--- config.mk ---
export PLATFORM = ihp-sg13g2
export DESIGN_NAME = bmp_loader
export DESIGN_NICKNAME = d
export VERILOG_FILES = /design/src/rtl/bmp_pkg.sv /design/src/rtl/bmp_fill_buf.sv /design/src/rtl/bmp_loader.sv
export SDC_FILE = /design/constraint.sdc
export NUM_CORES = 2
export LEC_CHECK = 0
export BUFFER_PORTS_ARGS = -buffer_cell sg13g2_buf_4
export CORE_ASPECT_RATIO = 2
export CORE_MARGIN = 35
export CORE_UTILIZATION = 40
export DETAILED_ROUTE_END_ITERATION = 10
export HOLD_SLACK_MARGIN = 0.15
export PLACE_DENSITY_LB_ADDON = 0.1
export SLEW_MARGIN = 15
export SYNTH_ARGS = -nofsm -noshare
export SYNTH_HDL_FRONTEND = slang
export SYNTH_SLANG_ARGS = --single-unit
--- constraint.sdc ---
create_clock -name clk -period 1.97 [get_ports clk]
set_input_delay 0 -clock clk [delete_from_list [all_inputs] [get_ports clk]]
set_output_delay 0 -clock clk [all_outputs]
set_load 0.005 [all_outputs]
--- src/rtl/bmp_pkg.sv ---
// Shared constants and engine-side state type for the bitmap loader.
package bmp_pkg;

    localparam int BMP_W   = 1536;
    localparam int WORD_W  = 32;
    localparam int NWORDS  = 48;
    localparam int RES_W   = 16;
    localparam int FRAME_W = 8;

    typedef enum logic [1:0] {
        IDLE  = 2'd0,
        ISSUE = 2'd1,
        WAIT  = 2'd2
    } eng_state_t;

endpackage

--- src/rtl/bmp_fill_buf.sv ---
// Fill side of the loader: assembles stream words into a full bitmap.
// Optional framing check on in_last enabled by BMP_LOADER_LASTCHK_EN.
module bmp_fill_buf
    import bmp_pkg::*;
#(
    parameter int WORD_W = bmp_pkg::WORD_W,
    parameter int NWORDS = bmp_pkg::NWORDS
) (
    input  logic              clk,
    input  logic              rst_n,
    input  logic [WORD_W-1:0] in_data,
    input  logic              in_valid,
    input  logic              in_last,
    output logic              in_ready,
    input  logic              issue,
    output logic [BMP_W-1:0]  fill_data,
    output logic              fill_full,
    output logic              err
);

    localparam int               CNT_W    = $clog2(NWORDS);
    localparam logic [CNT_W-1:0] LAST_IDX = CNT_W'(NWORDS - 1);

    logic [CNT_W-1:0] cnt_q, cnt_d;
    logic             full_q, full_d;
    logic             rdy_q;
    logic             xfer;
    logic             last_pos;
    logic             bad_last;
    logic [BMP_W-1:0] fill_q;

    assign xfer     = in_valid & rdy_q;
    assign last_pos = (cnt_q == LAST_IDX);

`ifdef BMP_LOADER_LASTCHK_EN
    logic err_q;

    assign bad_last = in_last ^ last_pos;

    always_ff @(posedge clk) begin
        if (!rst_n) begin
            err_q <= 1'b0;
        end else if (xfer && bad_last) begin
            err_q <= 1'b1;
        end
    end

    assign err = err_q;
`else
    logic unused_last;

    assign unused_last = in_last;
    assign bad_last    = 1'b0;
    assign err         = 1'b0;
`endif

    always_comb begin
        cnt_d  = cnt_q;
        full_d = full_q;
        if (issue) begin
            full_d = 1'b0;
        end
        if (xfer) begin
            if (bad_last) begin
                cnt_d = '0;
            end else if (last_pos) begin
                cnt_d  = '0;
                full_d = 1'b1;
            end else begin
                cnt_d = cnt_q + 1'b1;
            end
        end
    end

    // in_ready is registered from the next-state full flag so it drops with fill_full
    always_ff @(posedge clk) begin
        if (!rst_n) begin
            cnt_q  <= '0;
            full_q <= 1'b0;
            rdy_q  <= 1'b0;
        end else begin
            cnt_q  <= cnt_d;
            full_q <= full_d;
            rdy_q  <= !full_d;
        end
    end

    // Data needs no reset: a frame is only handed on once every word has been rewritten.
    always_ff @(posedge clk) begin
        if (xfer) begin
            fill_q[int'(cnt_q)*WORD_W +: WORD_W] <= in_data;
        end
    end

    assign fill_data = fill_q;
    assign fill_full = full_q;
    assign in_ready  = rdy_q;

endmodule

--- src/rtl/bmp_loader.sv ---
// Double-buffered bitmap loader feeding a compare engine and capturing its score.
// Build option: BMP_LOADER_LASTCHK_EN enables in_last framing checks in bmp_fill_buf.
module bmp_loader
    import bmp_pkg::*;
#(
    parameter int WORD_W = bmp_pkg::WORD_W,
    parameter int NWORDS = bmp_pkg::NWORDS
) (
    input  logic               clk,
    input  logic               rst_n,
    input  logic [WORD_W-1:0]  in_data,
    input  logic               in_valid,
    input  logic               in_last,
    output logic               in_ready,
    output logic [BMP_W-1:0]   bitmap,
    output logic               wren,
    input  logic [RES_W-1:0]   cmp_result,
    input  logic               cmp_done,
    output logic [RES_W-1:0]   res_data,
    output logic               res_valid,
    output logic [FRAME_W-1:0] res_frame,
    output logic               busy,
    output logic               err
);

    if (WORD_W * NWORDS != BMP_W) begin : g_cfg_check
        $error("bmp_loader: WORD_W*NWORDS must equal BMP_W");
    end

    eng_state_t         state_q, state_d;
    logic [BMP_W-1:0]   fill_data;
    logic               fill_full;
    logic               issue;
    logic               done_acc;
    logic [FRAME_W-1:0] frame_q;

    bmp_fill_buf #(
        .WORD_W (WORD_W),
        .NWORDS (NWORDS)
    ) u_fill (
        .clk       (clk),
        .rst_n     (rst_n),
        .in_data   (in_data),
        .in_valid  (in_valid),
        .in_last   (in_last),
        .in_ready  (in_ready),
        .issue     (issue),
        .fill_data (fill_data),
        .fill_full (fill_full),
        .err       (err)
    );

    assign busy     = (state_q != IDLE);
    assign wren     = (state_q == ISSUE);
    assign issue    = (state_q == IDLE) && fill_full;
    assign done_acc = busy && cmp_done;

    always_comb begin
        state_d = state_q;
        case (state_q)
            IDLE:    if (fill_full) state_d = ISSUE;
            ISSUE:   state_d = cmp_done ? IDLE : WAIT;
            WAIT:    if (cmp_done) state_d = IDLE;
            default: state_d = IDLE;
        endcase
    end

    // Hold register only changes on issue, so bitmap is stable for the whole engine run
    always_ff @(posedge clk) begin
        if (!rst_n) begin
            state_q   <= IDLE;
            bitmap    <= '0;
            res_data  <= '0;
            res_valid <= 1'b0;
            res_frame <= '0;
            frame_q   <= '0;
        end else begin
            state_q   <= state_d;
            res_valid <= done_acc;
            if (issue) begin
                bitmap <= fill_data;
            end
            if (done_acc) begin
                res_data  <= cmp_result;
                res_frame <= frame_q;
                frame_q   <= frame_q + 1'b1;
            end
        end
    end

endmodule

==> results.txt <==
----------------------------------------------------
[Die]
  Horizontal extent of the die ... 615.0 um
  Core Area ... 591000 um2
  N_taps ... 0
  Vertical die dimension ... 1.160 mm
  Initial core utilization ... 40.20%
  Die footprint ... 713400 um2
  Ports ... 1618
  Standard-cell rows ... 287

[Outcome]
  Run status ... complete, but fails checks
  Violated checks ... fanout limit, setup timing

[GRT]
  Number of global-route vias before repair ... 90.70k
  Number of antenna violations at the first check in global routing ... 81
  Metal4 usage in global routing ... 0.7518%
  Aggregate global routing overflow ... 0
  Fraction of Metal3 tracks used by global routing ... 22.75%
  Metal2 global-route usage ... 32.15%
  Routing layer with the top usage in global route ... Metal2
  Total routing usage reported by global routing ... 13.71%
  First-pass GRT wire length ... 1021 mm
  Maximum number of pins on one net before global-route repair ... 9

[STA]
  Worst clock skew ... 42.86 ps
  Top achievable clock speed ... 0.4501 GHz
  Number of failing setup endpoints in the final timing report ... 32
  Final critical-path setup slack ... -251.7 ps
  Transition time at the pin with the least slew margin ... 740.0 ps
  Pins over their fanout limit ... 3
  Hold Fails Final Rpt ... 0
  Post-layout minimum cycle time ... 2222 ps
  Max Transition Viols Final ... 0
  Headroom to the max-slew limit ... 70.49%
  Final Cycle Share ... 112.8%

[Place]
  Gp weighted congestion ... 0.6261
  Dpl ws ... -561.9 ps
  Cell total after placement ... 15.02k
  Count of port buffers added during placement ... 1615
  HPWL reported at the end of detailed placement ... 642.1 mm

[Setup path]
  Worst EP arrival ... 2610 ps
  Peak fanout along the critical path ... 8
  Endpoint of the worst-slack reg-to-reg timing path ... u_fill.fill_data[1062]$_DFFE_PP_
  Origin of the worst setup path ... cmp_done
  Type of element launching the critical path ... input pin
  FF-to-FF Start ... u_fill.cnt_q[3]$_SDFFE_PN0P_
  Minimum setup slack among reg-to-reg paths ... 90 ps
  End point of the critical path ... res_data[4]$_SDFFE_PN0P_
  Setup Crit Path Kind ... input pin to register
  Number of cells on the worst reg-to-reg path ... 6
  Data required time of the worst path ... 2360 ps
  Kind of end point of the critical path ... register

[Drt]
  Detailed-route via count ... 87.35k
  Per-cell routed wire length ... 50.12 um
  Number of vias per cell after detailed routing ... 5.565
  Pre-antenna DRT Iters ... 7
  Routed wire length ... 786.6 mm
  First-iteration detailed-routing DRC count ... 5475
  Number of nets with antenna violations after routing ... 0
  Total DRC errors in the routed layout ... 0

[CTS]
  Clock buffers created by TritonCTS ... 463
  Clock tree from TritonCTS ... built
  CTS clock-pin slew for the worst setup and hold paths ... 30 ps
  CTS sink count ... 3115
  Count of H-tree levels built during CTS ... 6
  Number of buffers on the longest clock path ... 4
  Root Driver ... sg13g2_buf_16
  Clock latency at the later pin of the worst-skew pair ... 520 ps

[Cells and area]
  Number of filler cells placed in the layout ... 31.19k
  Multi-input combinational cell area ... 72280 um2
  Count of nets after finishing ... 15.70k
  Non-filler instance count after layout ... 15.70k
  Ratio of cells with drive above 1 in the final layout ... 16.88%
  Synthesis-to-finish area growth ... 30.24%
  Total area of sequential cells ... 152600 um2

[Logic synthesis]
  Leading cell types by total area after synthesis ... sg13g2_dfrbpq_1 (64%), sg13g2_mux2_1 (18%), sg13g2_and2_1 (6.1%)
  Commonest register cell after synthesis ... sg13g2_dfrbpq_1
  Most common cell in the synthesized netlist ... sg13g2_dfrbpq_1
  Cell area after synthesis ... 237600 um2
  Synthesized area per cell ... 24.25 um2
  Proportion of netlist area held by the largest area contributor ... 64.22%
  Mapped Cells ... 9798
  Flip-flop and latch count after synthesis ... 3115
  Count of unique library cells instantiated by Yosys ... 39
  Synth top cells by count ... sg13g2_dfrbpq_1 (3115), sg13g2_mux2_1 (2360), sg13g2_and2_1 (1585)
  Portion of the post-synthesis area used by sequential elements ... 64.22%
  Number of warnings printed during yosys synthesis ... 1
  Library cell occupying the most area in the post-synthesis netlist ... sg13g2_dfrbpq_1

[Power and ir drop]
  Maximum vdd drop ... 23600 uV
  Total power after layout ... 0.1469 W
  Power density normalized to cell area ... 474.7 nW/um2
  Leak pwr ... 19920 nW

[Job]
  Max-cap viol count ... 0

[Hold path]
  Hold Crit Class ... register to register

----------------------------------------------------
logic make-up after synthesis:
kind of cell              Yosys count  share of synthesized area, %
AOI/OAI and AO/OA                 767                         2.964
xor gates and xnor gates           13                       0.07941
other                               2                      0.006109
DFF                              3115                         64.22
and+or+nand+nor                  2580                         9.313
buffers and inverters             960                         5.388
muxes                            2361                         18.03
state kept, by name, summed over array words and instances, names as in the netlist, 2 cells and up:
name              count
bitmap             1536
frame_q               8
res_data             16
res_frame             8
state_q               2
u_fill.cnt_q          6
u_fill.fill_data   1536
layout make-up:
cell class              instances  area share, %
diodes                         12        0.02111
repair buffers               3169          12.49
inverters                      57         0.1014
tie cells                    3116          7.307
clock buffers                 506          7.416
multi-input cells            5721          23.36
flip-flops and latches       3115          49.31
worst max-delay path, stage by stage:
cell and delay [ps]:
sg13g2_dlygate4sd3_1 340, sg13g2_dlygate4sd3_1 370, sg13g2_buf_4 90, sg13g2_dlygate4sd3_1 420, sg13g2_buf_1 240, sg13g2_buf_2 200
sg13g2_nand3_1 100, sg13g2_dlygate4sd3_1 410, sg13g2_a21oi_1 70, sg13g2_dlygate4sd3_1 370
how the worst min path moves through the flow:
stage                                    start  slack [ps]  cells past startpoint                         endpoint
2_1_floorplan                    cmp_result[0]         110                      2         res_data[0]$_SDFFE_PN0P_
3_3_place_gp                    cmp_result[13]         180                      3        res_data[13]$_SDFFE_PN0P_
4_1_cts                            in_data[24]         160                      6  u_fill.fill_data[728]$_DFFE_PP_
5_1_grt                            in_data[24]         180                      5  u_fill.fill_data[600]$_DFFE_PP_
3_5_place_dp                     cmp_result[0]         180                      3         res_data[0]$_SDFFE_PN0P_
6_report       u_fill.fill_data[907]$_DFFE_PP_         280                      2  u_fill.fill_data[907]$_DFFE_PP_
power by group:
part | total, W | switching (W) | internal (W)
Combinational | 0.00333 | 0.00264 | 0.000689
Clock | 0.0573 | 0.0200 | 0.0373
Sequential | 0.0863 | 0.000158 | 0.0861
cells in the final DEF (no fill, tap or decap), drive strengths merged:
cell         Yosys  layout
a22oi           38      38
or2              9       9
nor2b            7       7
o21ai          684     684
nand2b          13      13
tiehi            1    3115
tielo            1       1
nand4           16      16
nand2          807     807
antennanp        0      12
or4             15      15
nand3           39      39
dlygate4sd3      0     141
or3              4       4
mux2          2361    2361
dfrbpq        3115    3115
nor4            12      12
inv             57      57
xor2             3       3
a21o             5       5
nor3            24      24
and2          1585    1585
nand3b           4       4
buf            903    3531
nor2            43      43
a21oi           40      40
dlygate4sd2      0       3
and4             1       1
and3             1       1
xnor2           10      10
layer usage:
layer / wire (um) / vias up / part of all wire, %
Metal4: 26580 / 12 / 3.4
Metal2: 399500 / 41350 / 51
Metal3: 360500 / 1851 / 46
Metal1: - / 44140 / -
Metal5: 89 / - / 0.011
timing repair:
action                                  4_1_cts  5_1_grt
pin swaps                                     1        7
hold buffers                                144        0
setup buffers                                 0       16
gates resized for setup                      16       40
endpoints found under the setup margin       89      365
hold endpoints to repair                   2808        0
stage by stage:
| stage | hold slack [ps] | setup TNS [ps] | util (%) | area (um2) |
|---|---|---|---|---|
| 2_1_floorplan | 109.3 | 0 | - | 260200 |
| 3_3_place_gp | 176.6 | -6456 | 48.01 | 283800 |
| 3_5_place_dp | 177.0 | -8193 | 48.02 | 283800 |
| 4_1_cts | 156.3 | 0 | 52.31 | 309100 |
| 5_1_grt | 179.6 | -14.46 | 52.35 | 309400 |
| 6_report | 280.0 | -2288 | 52.36 | 309500 |
(Power assumes the default switching activity.)
